$ cat src/rtl/dfu_flash_sequencer.sv
// DFU block sequencer: turns DNLOAD/UPLOAD block transactions into page-granular
// requests for the USB SPI flash bridge, with write-completion tracking and an upload skid FIFO.
module dfu_flash_sequencer #(
  parameter int          PAGE_SIZE  = 256,
  parameter logic [15:0] BASE_PAGE  = 16'h0200,
  parameter logic [15:0] NUM_PAGES  = 16'h0400,
  parameter int          FIFO_DEPTH = 4
) (
  input  logic        clk,
  input  logic        reset,
  input  logic        dn_start,
  input  logic [15:0] dn_block,
  input  logic [8:0]  dn_length,
  input  logic [7:0]  dn_data,
  input  logic        dn_valid,
  output logic        dn_ready,
  input  logic        up_start,
  input  logic [15:0] up_block,
  input  logic [8:0]  up_length,
  output logic [7:0]  up_data,
  output logic        up_valid,
  input  logic        up_ready,
  output logic        busy,
  output logic        done,
  output logic        error,
  output logic [15:0] flash_address,
  output logic        flash_rd_request,
  output logic        flash_rd_data_free,
  input  logic        flash_rd_data_put,
  input  logic [7:0]  flash_rd_data,
  output logic        flash_wr_request,
  input  logic        flash_wr_busy,
  output logic        flash_wr_data_avail,
  input  logic        flash_wr_data_get,
  output logic [7:0]  flash_wr_data
);

  localparam logic [2:0] S_IDLE      = 3'd0;
  localparam logic [2:0] S_WR_STREAM = 3'd1;
  localparam logic [2:0] S_WR_WAIT   = 3'd2;
  localparam logic [2:0] S_RD_STREAM = 3'd3;
  localparam logic [2:0] S_RD_DRAIN  = 3'd4;

  localparam int              PW           = $clog2(FIFO_DEPTH);
  localparam int              CW           = $clog2(FIFO_DEPTH + 1);
  localparam logic [8:0]      LP_PAGE_SIZE = 9'(PAGE_SIZE);
  localparam logic [CW-1:0]   LP_FREE_MAX  = CW'(FIFO_DEPTH - 2);
  localparam logic [CW-1:0]   LP_FULL      = CW'(FIFO_DEPTH);

  logic [2:0]    r_state;
  logic [8:0]    r_length;
  logic [8:0]    r_byte_count;
  logic [15:0]   r_address;
  logic          r_done;
  logic          r_error;
  logic          r_wr_request;
  logic          r_rd_request;
  logic          r_busy_seen;
  logic [2:0]    r_wait_cnt;
  logic [7:0]    r_fifo_mem [FIFO_DEPTH];
  logic [PW-1:0] r_wr_ptr;
  logic [PW-1:0] r_rd_ptr;
  logic [CW-1:0] r_fifo_count;

  logic w_wr_stream;
  logic w_wr_avail;
  logic w_wr_get;
  logic w_fifo_empty;
  logic w_fifo_full;
  logic w_put;
  logic w_put_bad;
  logic w_push;
  logic w_pop;
  logic w_dn_bad;
  logic w_up_bad;

  assign w_wr_stream  = (r_state == S_WR_STREAM);
  assign w_wr_avail   = w_wr_stream && dn_valid && (r_byte_count < r_length);
  assign w_wr_get     = w_wr_avail && flash_wr_data_get;
  assign w_fifo_empty = (r_fifo_count == '0);
  assign w_fifo_full  = (r_fifo_count == LP_FULL);
  assign w_put        = flash_rd_data_put && ((r_state == S_RD_STREAM) || (r_state == S_RD_DRAIN));
  // A put past the requested length or into a full FIFO is dropped and flagged.
  assign w_put_bad    = w_put && ((r_byte_count >= r_length) || w_fifo_full);
  assign w_push       = w_put && !w_put_bad;
  assign w_pop        = !w_fifo_empty && up_ready;
  assign w_dn_bad     = (dn_length > LP_PAGE_SIZE) || (dn_block >= NUM_PAGES);
  assign w_up_bad     = (up_length == 9'd0) || (up_length > LP_PAGE_SIZE) || (up_block >= NUM_PAGES);

  assign dn_ready            = w_wr_get;
  assign flash_wr_data_avail = w_wr_avail;
  assign flash_wr_data       = w_wr_stream ? dn_data : 8'd0;
  assign flash_wr_request    = r_wr_request;
  assign flash_rd_request    = r_rd_request;
  assign flash_rd_data_free  = (r_state == S_RD_STREAM) && (r_fifo_count <= LP_FREE_MAX) &&
                               (r_byte_count < r_length);
  assign flash_address       = r_address;
  assign up_valid            = !w_fifo_empty;
  assign up_data             = w_fifo_empty ? 8'd0 : r_fifo_mem[r_rd_ptr];
  assign busy                = (r_state != S_IDLE);
  assign done                = r_done;
  assign error               = r_error;

  // NOTE: storage carries no reset; the pointers and count alone define what is valid.
  always_ff @(posedge clk) begin
    if (w_push) r_fifo_mem[r_wr_ptr] <= flash_rd_data;
  end

  always_ff @(posedge clk) begin
    if (reset) begin
      r_wr_ptr     <= '0;
      r_rd_ptr     <= '0;
      r_fifo_count <= '0;
    end else begin
      if (w_push) r_wr_ptr <= r_wr_ptr + PW'(1);
      if (w_pop)  r_rd_ptr <= r_rd_ptr + PW'(1);
      case ({w_push, w_pop})
        2'b10:   r_fifo_count <= r_fifo_count + CW'(1);
        2'b01:   r_fifo_count <= r_fifo_count - CW'(1);
        default: r_fifo_count <= r_fifo_count;
      endcase
    end
  end

  // NOTE: all state updates use non-blocking assignment so every branch sees pre-edge values.
  always_ff @(posedge clk) begin
    if (reset) begin
      r_state      <= S_IDLE;
      r_length     <= '0;
      r_byte_count <= '0;
      r_address    <= '0;
      r_done       <= 1'b0;
      r_error      <= 1'b0;
      r_wr_request <= 1'b0;
      r_rd_request <= 1'b0;
      r_busy_seen  <= 1'b0;
      r_wait_cnt   <= '0;
    end else begin
      r_done <= 1'b0;
      if (w_put_bad) r_error <= 1'b1;
      case (r_state)
        S_IDLE: begin
          if (dn_start) begin
            if (dn_length == 9'd0) begin
              r_error <= 1'b0;
              r_done  <= 1'b1;
            end else if (w_dn_bad) begin
              r_error <= 1'b1;
              r_done  <= 1'b1;
            end else begin
              r_address    <= BASE_PAGE + dn_block;
              r_length     <= dn_length;
              r_byte_count <= '0;
              r_error      <= 1'b0;
              r_wr_request <= 1'b1;
              r_state      <= S_WR_STREAM;
            end
          end else if (up_start) begin
            if (w_up_bad) begin
              r_error <= 1'b1;
              r_done  <= 1'b1;
            end else begin
              r_address    <= BASE_PAGE + up_block;
              r_length     <= up_length;
              r_byte_count <= '0;
              r_error      <= 1'b0;
              r_rd_request <= 1'b1;
              r_state      <= S_RD_STREAM;
            end
          end
        end
        S_WR_STREAM: begin
          if (w_wr_get) begin
            r_byte_count <= r_byte_count + 9'd1;
            if (r_byte_count + 9'd1 == r_length) begin
              r_wr_request <= 1'b0;
              r_busy_seen  <= 1'b0;
              r_wait_cnt   <= '0;
              r_state      <= S_WR_WAIT;
            end
          end
        end
        S_WR_WAIT: begin
          // The bridge must show busy within eight cycles or the program is deemed lost.
          if (flash_wr_busy) begin
            r_busy_seen <= 1'b1;
          end else if (r_busy_seen) begin
            r_done  <= 1'b1;
            r_state <= S_IDLE;
          end else if (r_wait_cnt == 3'd7) begin
            r_error <= 1'b1;
            r_done  <= 1'b1;
            r_state <= S_IDLE;
          end else begin
            r_wait_cnt <= r_wait_cnt + 3'd1;
          end
        end
        S_RD_STREAM: begin
          if (w_push) begin
            r_byte_count <= r_byte_count + 9'd1;
            if (r_byte_count + 9'd1 == r_length) begin
              r_rd_request <= 1'b0;
              r_state      <= S_RD_DRAIN;
            end
          end
        end
        S_RD_DRAIN: begin
          if (w_fifo_empty) begin
            r_done  <= 1'b1;
            r_state <= S_IDLE;
          end
        end
        default: r_state <= S_IDLE;
      endcase
    end
  end

endmodule

$ cat config.mk
export PLATFORM = asap7
export DESIGN_NAME = dfu_flash_sequencer
export DESIGN_NICKNAME = d
export VERILOG_FILES = /design/src/rtl/dfu_flash_sequencer.sv
export SDC_FILE = /design/constraint.sdc
export NUM_CORES = 1
export LEC_CHECK = 0
export BUFFER_PORTS_ARGS = -buffer_cell BUFx3_ASAP7_75t_R
export CAP_MARGIN = 20
export CORE_MARGIN = 1.5
export CORE_UTILIZATION = 52
export CORNER = TC
export CTS_BUF_LIST = BUFx8_ASAP7_75t_R
export DETAILED_ROUTE_END_ITERATION = 10
export PLACE_DENSITY = 0.8
export REMOVE_ABC_BUFFERS = 1
export SETUP_SLACK_MARGIN = 5.0
export SYNTH_ARGS = -nofsm -noshare
export SYNTH_HDL_FRONTEND = slang
export SYNTH_SLANG_ARGS = --single-unit
$ cat constraint.sdc
# times in ps, capacitances in fF
create_clock -name clk -period 360 [get_ports clk]
set_input_delay 18 -clock clk [delete_from_list [all_inputs] [get_ports clk]]
set_output_delay 18 -clock clk [all_outputs]
set_load 0.5 [all_outputs]
Word-level counts from Yosys, hierarchy flattened
Memory sizes are Yosys's and may differ from the RTL's. A register that Yosys moved wholly into a read port is not among the register bits.
Index checks and enable logic that the tools add are counted.
{"block": "totals", "out_inout_bits": 41, "mem_count": 1, "mem_bits_rw": 32, "reg_bits": 52, "wordCells": 171, "inputBits": 75}
{"name": "r_fifo_mem", "depth": 4, "width": 8, "rd": 1, "rd_clocked_by_memory_dff": 1, "write_ports": 1, "line": "60", "text": "logic [7:0] r_fifo_mem [FIFO_DEPTH];"}
{"block": "classes", "addsub": 8, "magnitude_cmp": 7, "reduce_logical": 34, "mux": 76, "n_eq_ne": 32}
{"op": "$mux W9", "n": 12}
{"op": "$mux W16", "n": 5}
{"op": "$mux W3", "n": 18}
{"op": "$add A10 B16 Y16 const A", "n": 2}
{"op": "$ge A16 B11 Y1 const B", "n": 2}
{"op": "$ne A2 B2 Y1 const B", "n": 16}
{"op": "$mux W1", "n": 28}
{"op": "$pmux W9 S3", "n": 1}
{"op": "$gt A9 B9 Y1 const B", "n": 2}
{"op": "$logic_not A9 Y1", "n": 2}
{"op": "$reduce_and A6 Y1", "n": 3}
{"op": "$mux W8", "n": 2}
{"op": "$ne A3 B3 Y1 const B", "n": 5}
{"op": "$pmux W3 S5", "n": 1}
{"op": "$pmux W3 S2", "n": 2}
{"op": "$reduce_and A11 Y1", "n": 1}
{"op": "$reduce_bool A2 Y1", "n": 5}
{"op": "$add A9 B1 Y9 const B", "n": 1}
{"op": "$eq A3 B3 Y1 const B", "n": 3}
{"op": "$eq A9 B9 Y1", "n": 1}
{"op": "$ge A9 B9 Y1", "n": 1}
{"op": "$logic_and A1 B1 Y1", "n": 9}
{"op": "$lt A9 B9 Y1", "n": 1}
{"op": "$pmux W1 S2", "n": 4}
{"op": "18 further kinds", "n": 30}

Logic depth before layout (Yosys ltp)
Gate-level depths: netlist (run 1).
{"block": "logic_depth", "ltp_word": 9, "ltp_mapped": 12}

Least setup slack after synthesis (run 1)
No wires, ideal clock.
{"block": "synth_path", "path_kind": "reg-to-reg", "start": "register r_byte_count[4]", "end": "register r_wait_cnt[2]", "synth_period_minus_slack_ps": 399.5, "required_ps": 339.7, "path_slack_ps": -39.5, "path_buffers": 2, "arrival_ps": 379.3, "path_stages_with_launch": 11, "path_cell_list": "DFFHQNx1 > BUFx6f > OR5x1 > BUFx6f > OR4x2 > XOR2x2 > AND3x1 > AND4x2 > AO21x2 > AND5x1 > AO221x2"}
{"block": "synth_via", "elab_chain_len": 5, "word_cells_on_any_way": 8}
{"item": "from (decl)", "line": "52", "text": "logic [8:0] r_byte_count;"}
{"item": "from (signal assigned)", "line": "174", "text": "r_byte_count <= r_byte_count + 9'd1;"}
{"item": "from (signal assigned)", "line": "200", "text": "r_byte_count <= r_byte_count + 9'd1;"}
{"item": "branches (longest 4 deep; another with $add A9 B1 Y9)"}
{"item": "$reduce_and A6 Y1 (no line) *"}
{"item": "to (signal assigned)", "line": "195", "text": "r_wait_cnt <= r_wait_cnt + 3'd1;"}
{"item": "to (decl)", "line": "59", "text": "logic [2:0] r_wait_cnt;"}
Mark *: on every way between the ends.
A chain may end at the register's enable or synchronous reset.

Worst setup path after layout (run 1)
{"block": "layout_path", "start": "register r_byte_count[4]", "end": "register r_state[2]"}
{"block": "layout_via", "elab_chain_len": 7, "word_cells_on_any_way": 15}
{"item": "branches (longest 6 deep; another with $add A9 B1 Y9)"}
{"item": "$reduce_and A11 Y1 (no line) *"}
{"item": "to (signal assigned)", "line": "128", "text": "r_state <= S_IDLE;"}
{"item": "to (signal assigned)", "line": "156", "text": "r_state <= S_WR_STREAM;"}
{"item": "to (signal assigned)", "line": "168", "text": "r_state <= S_RD_STREAM;"}
{"item": "to (decl)", "line": "50", "text": "logic [2:0] r_state;"}
Marked as above.

==> flow_metrics.py, run 1 <==
metrics = {
    "finish": {
        "fill_cells": 673,
        "final_cell_mix": "BUFx3 (156), DFFHQNx1 (85), INVx1 (74)",
        "final_nets": 834,
        "final_common_cell": "BUFx3",
        "drive_gt1_share_pct": 51.70,
        "utilization_pct": 65.88,
        "area_growth_pct": 23.43,
        "n_antenna_cell": 0,
    },
    "sta": {
        "relSlewSlack_pct": 69.32,
        "final_max_slew_viol_count": 0,
        "finalSetupViolations": 0,
        "fmax_mhz": 2798,
        "worstMarginPinSlew_ps": 98.19,
        "rsz0062_at_grt": "true",
        "period_minus_slack_ps": 357.4,
        "post-route-period-util_pct": 99.28,
        "final_hold_viol_count": 0,
        "holdWs_ps": 1.615,
        "setup_tns_ps": 0,
        "final.setup_skew_ps": 3.298,
    },
    "run": {
        "cap_violations": 0,
    },
    "grt": {
        "grt_overflow_total": 0,
        "grt_max_degree": 35,
        "groute.usage.overall_pct": 8.248,
        "grt_pass1_wl_microns": 2466,
        "grt_pass1_vias": 5409,
    },
    "place": {
        "numPortBuffers": 115,
        "place_congestion": 0.6198,
        "dp_hpwl_microns": 1189,
    },
    "status": {
        "status": "finished clean",
    },
    "floorplan": {
        "rows": 43,
        "die_height_microns": 14.90,
        "die_w_microns": 14.90,
        "io_pins": 116,
        "initial_core_util_pct": 53.37,
        "core_area_sq_um": 137.9,
        "die_area_sq_um": 222.0,
    },
    "cts": {
        "clock_tree.buffer_depth": 2,
        "clock_sinks": 86,
        "cts_tree": "done",
        "clk_latency_ps": 55,
        "h-tree-depth": 3,
        "root_buffer": "BUFx8",
        "cts_made_buffers": 9,
        "clk_pin_slew_ps": 18,
    },
    "drt": {
        "drt_iter0_markers": 165,
        "avgRoutedWirePerCell_microns": 1.794,
        "viasPerCell": 6.726,
        "firstDrtPassIters": 4,
        "drc": 0,
        "vias": 5717,
        "wl_m4_microns": 178,
        "wl_m3_microns": 703,
        "wirelength_microns": 1525,
        "wl_m2_microns": 576,
        "ant_nets": 0,
    },
    "critical_path": {
        "worstSetupPathType": "flop to flop",
        "start_kind": "flop",
        "cp-end-kind": "flop",
        "cpPeakStageDelay_ps": 55,
        "path_buf_inv": 0,
        "worstPathArrival_ps": 400,
        "path_common_cell": "AND3x1",
        "crit_chain": "OR5x1 > OR4x2 > XOR2x2 > AND3x1 > AND4x2 > OA211x2 > AND3x1 > OA21x2",
        "cp.required_ps": 402,
        "critPathTopFamily": "simple AND/OR/NAND/NOR gates",
        "r2r_cells": 8,
        "crit_slowest_cell": "OR5x1",
        "crit_cells": 8,
        "crit_fanout": 4,
    },
    "pwr": {
        "peakVddDrop_mv": 3.373,
        "p_leak_uw": 0.1030,
        "cellPowerDensity_nw_per_um2": 8242,
    },
    "logic_synthesis": {
        "synth_top_area_share_pct": 34.07,
        "synth-async-reset-ratio_pct": 0,
        "yosysSeqAreaShare_pct": 34.07,
        "synth_seq_cells": 86,
        "ys_top_cells_by_area": "DFFHQNx1 (34%), NAND2x1 (8.6%), OA21x2 (8.0%), OA211x2 (7.0%), AND2x2 (4.8%)",
        "syn_area_sq_um": 73.61,
        "synth_top_cell_by_area": "DFFHQNx1",
        "syn_inst": 611,
        "yosys.cell_types.count": 39,
        "yosys_most_used_dff": "DFFHQNx1",
        "syn_area_per_cell_sq_um": 0.1205,
        "ys_warn_count": 1,
    },
    "min_path": {
        "hp-class": "primary input to flop",
        "whs_path_depth": 3,
    },
}
[per-stage QoR]
step	std cells	area, sq um	setup WS, ps	total power, uW
floorplan	571	69.91	-59.29	461.2
global placement	819	87.12	-0.8431	540.2
detailed placement	819	87.12	-5.351	544.1
CTS	848	90.37	1.316	746.0
global route	850	90.86	-7.161	771.9
finish	850	90.86	2.593	748.9
[report_power, final]
| group | internal [uW] | switching, uW | leakage, uW |
|---|---|---|---|
| clock network | 94.3 | 107 | 0.00284 |
| logic | 129 | 107 | 0.0815 |
| registers | 302 | 10.2 | 0.0187 |
| total | 524 | 224 | 0.103 |
[kinds of logic after synthesis]
logic type,count (synthesis),synth area share (%)
simple gates,218,27.19
buf+inv,117,9.606
xor+xnor,18,3.922
compound gates,168,24.48
fa+ha+maj,4,0.7328
flops,86,34.07
[metal layers]
metal / vias to the layer above / global-route usage [%] / part of all wire, %
M7: - / 0 / 0
M6: 0 / 0 / 0
M5: 0 / 3.402 / 4.4
M4: 69 / 4.511 / 12
M3: 312 / 15.60 / 46
M2: 2986 / 17.00 / 38
M1: 2350 / - / -
[cell usage after synthesis (11+ instances only)]
| cell type | n |
|---|---|
| DFFHQNx1 | 86 |
| INVx1 | 77 |
| NAND2x1 | 72 |
| OA21x2 | 58 |
| OA211x2 | 44 |
| AND2x2 | 40 |
| AO21x1 | 38 |
| BUFx2 | 22 |
| OR2x2 | 21 |
| AND3x1 | 20 |
| NOR2x1 | 16 |
| OR3x1 | 14 |
| AOI21x1 | 12 |
| XNOR2x2 | 11 |
[worst min-delay path: cells and delay by family]
family	cells	cell delay (ps)
AOI/OAI and AO/OA	1	12
buffers and inverters	2	39
[worst paths after layout]
kind,start,to,slack (ps)
worst max-delay path,r_byte_count[4],r_state[2],3
worst min-delay path,reset,error,2
worst max register to register,r_byte_count[4],r_state[2],3
worst min register to register,flash_rd_request,flash_rd_request,59
[cell type report]
| type | instances | area (sq um) | share of cell area (%) |
|---|---|---|---|
| Multi-Input combinational cell | 408 | 41.66 | 45.84 |
| Sequential cell | 86 | 25.09 | 27.62 |
| Timing Repair Buffer | 177 | 16.02 | 17.63 |
| Inverter | 77 | 3.412 | 3.755 |
| Tap cell | 86 | 2.508 | 2.760 |
| Clock buffer | 9 | 1.575 | 1.733 |
| Clock inverter | 7 | 0.5978 | 0.6579 |
[sequential cells by signal, indices dropped and copies added, names as in the netlist, named ones only]
signal / cells
r_fifo_count: 3
flash_wr_request: 1
done: 1
r_wait_cnt: 3
r_rd_ptr: 2
r_state: 3
r_fifo_mem: 32
r_byte_count: 9
error: 1
r_length: 9
r_wr_ptr: 2
r_busy_seen: 1
flash_address: 16
flash_rd_request: 1
[repair_timing]
item                       4_1_cts  5_1_grt
resized for setup                2       10
hold endpoints to repair        38        0
pin swaps                       10        6
gates cloned                     0        0
setup endpoints to repair        7       37
setup buffers                    4        2
hold buffers                     9        0
Power figures use the tool's default switching activity.
==> run 2: changes to the inputs <==
==> config.mk (replaced) <==
export PLATFORM = asap7
export DESIGN_NAME = dfu_flash_sequencer
export DESIGN_NICKNAME = d
export VERILOG_FILES = /design/src/rtl/dfu_flash_sequencer.sv
export SDC_FILE = /design/constraint.sdc
export NUM_CORES = 1
export LEC_CHECK = 0
export ABC_CLOCK_PERIOD_IN_PS = 360
export BUFFER_PORTS_ARGS = -buffer_cell BUFx3_ASAP7_75t_R
export CAP_MARGIN = 20
export CORE_MARGIN = 1.5
export CORE_UTILIZATION = 51
export CORNER = TC
export CTS_BUF_LIST = BUFx8_ASAP7_75t_R BUFx16f_ASAP7_75t_R
export DETAILED_ROUTE_END_ITERATION = 10
export PLACE_DENSITY = 0.79
export REMOVE_ABC_BUFFERS = 1
export SYNTH_ARGS = -nofsm -noshare
export SYNTH_HDL_FRONTEND = slang
export SYNTH_SLANG_ARGS = --single-unit
==> flow_metrics.py, run 2 (synthesized netlist as in run 1, its figures left out) <==
metrics = {
    "status": {
        "status": "finished clean",
    },
    "pwr": {
        "netSwitchingFraction_pct": 29.43,
        "power.total_uw": 795.8,
        "p_leak_uw": 0.1036,
        "clock_power_share_pct": 31.7,
        "cellPowerDensity_nw_per_um2": 8622,
        "seq_power_share_pct": 39.1,
        "combPwrFrac_pct": 29.2,
        "power.switching_uw": 234.2,
        "peakVddDrop_mv": 2.622,
        "p_int_uw": 561.5,
    },
    "grt": {
        "groute.usage.overall_pct": 8.409,
        "grt_pass1_vias": 5548,
        "grt_max_degree": 33,
        "grt_pass1_wl_microns": 2555,
        "grt_overflow_total": 0,
    },
    "finish": {
        "largest_reg_flops": 32,
        "drive_gt1_share_pct": 51.63,
        "final_nets": 837,
        "seq_area_sq_um": 25.11,
        "top_register": "r_fifo_mem",
        "area_growth_pct": 25.39,
        "utilization_pct": 64.81,
        "fill_cells": 709,
        "multi_input_area_sq_um": 41.60,
        "fin_area_sq_um": 92.31,
        "final_common_cell": "BUFx3",
        "final_cell_mix": "BUFx3 (160), DFFHQNx1 (84), INVx1 (76)",
        "n_antenna_cell": 0,
    },
    "place": {
        "dpl_cell_area_sq_um": 86.91,
        "dp_hpwl_microns": 1181,
        "place_congestion": 0.6205,
        "dp_slack_ps": -3.666,
        "numPortBuffers": 115,
    },
    "drt": {
        "ant_nets": 0,
        "avgRoutedWirePerCell_microns": 1.807,
        "drt_iter0_markers": 144,
        "firstDrtPassIters": 3,
        "wirelength_microns": 1545,
        "viasPerCell": 6.743,
        "drc": 0,
        "vias": 5765,
    },
    "sta": {
        "finalSetupViolations": 0,
        "period_minus_slack_ps": 358.0,
        "final.setup_skew_ps": 4.564,
        "post-route-period-util_pct": 99.45,
        "setup_tns_ps": 0,
        "final_hold_viol_count": 0,
        "worstMarginPinSlew_ps": 122.2,
        "rsz0062_at_grt": "true",
        "fmax_mhz": 2793,
        "relSlewSlack_pct": 61.81,
        "timing.final.ws_setup_ps": 1.975,
        "final_max_slew_viol_count": 0,
    },
    "critical_path": {
        "crit_path_start": "r_byte_count[4]",
        "worstPathArrival_ps": 402,
        "r2r_slack_ps": 2,
        "r2r_cells": 8,
        "worstSetupPathType": "flop to flop",
        "cp-endpoint": "r_wait_cnt[2]",
        "regToRegEndpoint": "r_wait_cnt[2]",
        "start_kind": "flop",
        "cp-end-kind": "flop",
        "timing.rr.start": "r_byte_count[4]",
        "crit_fanout": 4,
        "cp.required_ps": 404,
    },
    "cts": {
        "root_buffer": "BUFx8",
        "clk_pin_slew_ps": 21,
        "cts_tree": "done",
        "cts_made_buffers": 9,
        "clock_sinks": 86,
        "clk_latency_ps": 56,
        "clock_tree.buffer_depth": 2,
        "h-tree-depth": 3,
    },
    "floorplan": {
        "die_w_microns": 15.01,
        "io_pins": 116,
        "initial_core_util_pct": 51.69,
        "die_height_microns": 15.01,
        "rows": 44,
        "die_area_sq_um": 225.4,
        "core_area_sq_um": 142.4,
    },
    "run": {
        "cap_violations": 0,
    },
    "min_path": {
        "hp-class": "primary input to flop",
    },
}
-- run 2: cell count changes in the layout (fill, tap and decap cells not counted), sizes merged --
cell     previous run  this run
CKINVDC             0         4
INV                84        78
BUF               186       191
-- run 2: stage by stage --
step	hold slack [ps]	std cells
global route	0.3858	855
detailed placement	47.04	820
floorplan	12.71	571
global placement	45.87	820
CTS	0.1180	850
finish	2.366	855
-- run 2: timing repair --
item                       4_1_cts  5_1_grt
hold endpoints to repair        38        2
setup buffers                    4        4
hold buffers                    10        1
setup endpoints to repair        6       30
pin swaps                        6        8
resized for setup                3        5
-- run 2: power groups by stage --
stage | logic, uW | registers (uW) | clock network (uW)
2_1_floorplan | 135 | 326 | 0
3_3_place_gp | 222 | 322 | 0
3_5_place_dp | 224 | 322 | 0
4_1_cts | 228 | 311 | 255
5_1_grt | 244 | 311 | 263
6_report | 233 | 311 | 252
-- run 2: area by class of cell --
type	count	share of cell area, %
Multi-Input combinational cell	408	45.06
Sequential cell	86	27.20
Timing Repair Buffer	180	17.39
Inverter	77	3.665
Tap cell	88	2.780
Clock buffer	11	2.401
Clock inverter	5	1.501
-- run 2: worst max-delay path: stages (launching register included) --
cell      delay (ps)
DFFHQNx1          53
OR5x1             54
OR4x2             49
XOR2x2            35
AND3x1            23
AND4x2            41
AO21x2            27
AND5x1            41
AO221x2           23
-- run 2: worst min-delay path by stage --
stage,slack (ps),cells past startpoint,to,startpoint
2_1_floorplan,13,1,error,reset
5_1_grt,0.4,3,r_busy_seen,flash_wr_busy
3_3_place_gp,46,2,error,reset
6_report,2,3,r_busy_seen,flash_wr_busy
4_1_cts,0.1,3,flash_rd_request,reset
3_5_place_dp,47,2,error,reset
-- run 2: metal layers --
layer | wire length [microns] | track usage, % | vias to the layer above | share of wire (%)
M7 | 0 | 0 | - | 0
M6 | 0 | 0 | 0 | 0
M5 | 56 | 2.927 | 0 | 3.6
M4 | 172 | 3.846 | 55 | 11
M3 | 706 | 15.83 | 314 | 46
M2 | 609 | 18.61 | 3040 | 39
M1 | - | - | 2356 | -
==> run 3: changes to the inputs <==
--- a/config.mk
+++ b/config.mk
@@ -9,11 +9,11 @@
 export BUFFER_PORTS_ARGS = -buffer_cell BUFx3_ASAP7_75t_R
 export CAP_MARGIN = 20
 export CORE_MARGIN = 1.5
-export CORE_UTILIZATION = 51
+export CORE_UTILIZATION = 50
 export CORNER = TC
 export CTS_BUF_LIST = BUFx8_ASAP7_75t_R BUFx16f_ASAP7_75t_R
 export DETAILED_ROUTE_END_ITERATION = 10
-export PLACE_DENSITY = 0.79
+export PLACE_DENSITY = 0.78
 export REMOVE_ABC_BUFFERS = 1
 export SYNTH_ARGS = -nofsm -noshare
 export SYNTH_HDL_FRONTEND = slang
==> flow_metrics.py, run 3 (synthesized netlist as in run 1, its figures left out) <==
metrics = {
    "status": {
        "status": "finished clean",
    },
    "pwr": {
        "power.total_uw": 769.6,
        "peakVddDrop_mv": 2.817,
        "p_leak_uw": 0.1048,
        "cellPowerDensity_nw_per_um2": 8362,
    },
    "finish": {
        "utilization_pct": 64.04,
        "largest_reg_flops": 32,
        "final_nets": 844,
        "area_growth_pct": 25.02,
        "top_register": "r_fifo_mem",
        "final_cells": 862,
        "drive_gt1_share_pct": 51.68,
        "final_cell_mix": "BUFx3 (167), DFFHQNx1 (86), INVx1 (77)",
        "n_antenna_cell": 0,
        "final_common_cell": "BUFx3",
    },
    "sta": {
        "post-route-period-util_pct": 99.48,
        "finalSetupViolations": 0,
        "final_hold_viol_count": 0,
        "fmax_mhz": 2792,
        "worstMarginPinSlew_ps": 149.9,
        "relSlewSlack_pct": 53.16,
        "period_minus_slack_ps": 358.1,
        "final_max_slew_viol_count": 0,
        "rsz0062_at_grt": "true",
        "final.setup_skew_ps": 3.360,
        "timing.final.ws_setup_ps": 1.885,
    },
    "place": {
        "place_congestion": 0.5950,
        "dp_slack_ps": -4.746,
        "placedCellCount": 826,
        "numPortBuffers": 115,
        "dp_hpwl_microns": 1191,
    },
    "cts": {
        "clk_pin_slew_ps": 18,
        "cts_tree": "done",
        "root_buffer": "BUFx8",
        "clk_latency_ps": 55,
        "clock_sinks": 86,
        "cts_made_buffers": 9,
        "h-tree-depth": 3,
        "clock_tree.buffer_depth": 2,
    },
    "floorplan": {
        "rows": 44,
        "die_height_microns": 15.13,
        "core_area_sq_um": 143.7,
        "io_pins": 116,
        "initial_core_util_pct": 51.23,
        "die_area_sq_um": 229.0,
        "die_w_microns": 15.13,
    },
    "drt": {
        "drt_iter0_markers": 86,
        "vias": 5617,
        "wirelength_microns": 1527,
        "avgRoutedWirePerCell_microns": 1.771,
        "viasPerCell": 6.516,
        "drc": 0,
        "ant_nets": 0,
        "firstDrtPassIters": 4,
    },
    "grt": {
        "grt_pass1_wl_microns": 2483,
        "grt_overflow_total": 0,
        "grt_max_degree": 33,
        "groute.usage.overall_pct": 8.179,
        "grt_pass1_vias": 5414,
    },
    "critical_path": {
        "timing.rr.start": "r_byte_count[4]",
        "cp.required_ps": 408,
        "worstPathArrival_ps": 406,
        "r2r_slack_ps": 2,
        "start_kind": "flop",
        "regToRegEndpoint": "flash_rd_request",
        "cp-endpoint": "flash_rd_request",
        "crit_path_start": "r_byte_count[4]",
        "cp-end-kind": "flop",
        "crit_fanout": 4,
        "r2r_cells": 9,
        "worstSetupPathType": "flop to flop",
    },
    "run": {
        "cap_violations": 0,
    },
    "min_path": {
        "hp-class": "primary input to flop",
    },
}
run 3: cell types whose count changed in the layout (fill, tap and decap cells not counted), moves of 2 or more:
cell      delta
DFFHQNx1     +2
BUFx6f       +3
BUFx4f       -2
BUFx3        +7
INVx5        +3
BUFx16f      -2
BUFx8        +2
DFFHQNx2     -2
run 3: worst max-delay path, cell delays in order (launching register included):
cell and delay [ps]:
DFFHQNx1 54, OR5x1 54, OR4x2 49, XOR2x2 34
AND3x1 23, AND4x2 40, OA211x2 35, AND3x1 30
BUFx3 19, AOI211x1 9
run 3: where the power goes:
group | internal (uW) | leakage, uW | switching [uW]
combinational | 130 | 0.0830 | 107
clock | 112 | 0.00323 | 110
sequential | 301 | 0.0186 | 8.58
total | 544 | 0.105 | 226
run 3: how the worst min path moves through the flow:
stage / cells past startpoint / start / slack, ps / to
after floorplan: 1 / reset / 13 / error
after global placement: 2 / reset / 46 / error
after detailed placement: 2 / reset / 46 / error
after CTS: 3 / reset / 1 / flash_rd_request
after global routing: 3 / flash_rd_data[7] / 2 / r_fifo_mem[2][7]
final: 3 / reset / 2 / flash_rd_request
run 3: what timing repair did:
action / 4_1_cts / 5_1_grt
hold buffers: 10 / 0
endpoints found under the hold margin: 38 / 0
gates resized for setup: 1 / 3
endpoints found under the setup margin: 4 / 15
setup buffers: 3 / 7
pin swaps: 4 / 10
run 3: area by class of cell:
type / instances / area, sq um
clock inverter: 5 / 0.6998
clock buffer: 11 / 1.925
inverter: 77 / 3.368
multi-input combinational: 408 / 41.60
timing repair buffer: 187 / 16.80
tap: 88 / 2.566
fill: 738 / 51.67
sequential: 86 / 25.08
run 3: per-stage QoR:
step | hold slack [ps] | cell area, sq um | setup TNS [ps]
floorplan | 12.71 | 69.91 | -1217
global route | 1.762 | 92.03 | -32.95
global placement | 46.08 | 87.49 | -0.8867
detailed placement | 45.77 | 87.49 | -7.918
finish | 1.863 | 92.03 | 0
CTS | 1.106 | 91.29 | 0
run 3: metal layers:
metal | vias to the layer above | wire length (microns) | GRT usage [%]
M7 | - | 0 | 0
M6 | 0 | 0 | 0
M5 | 0 | 48 | 2.378
M4 | 56 | 176 | 4.399
M3 | 302 | 706 | 15.74
M2 | 2889 | 596 | 17.39
M1 | 2370 | - | -
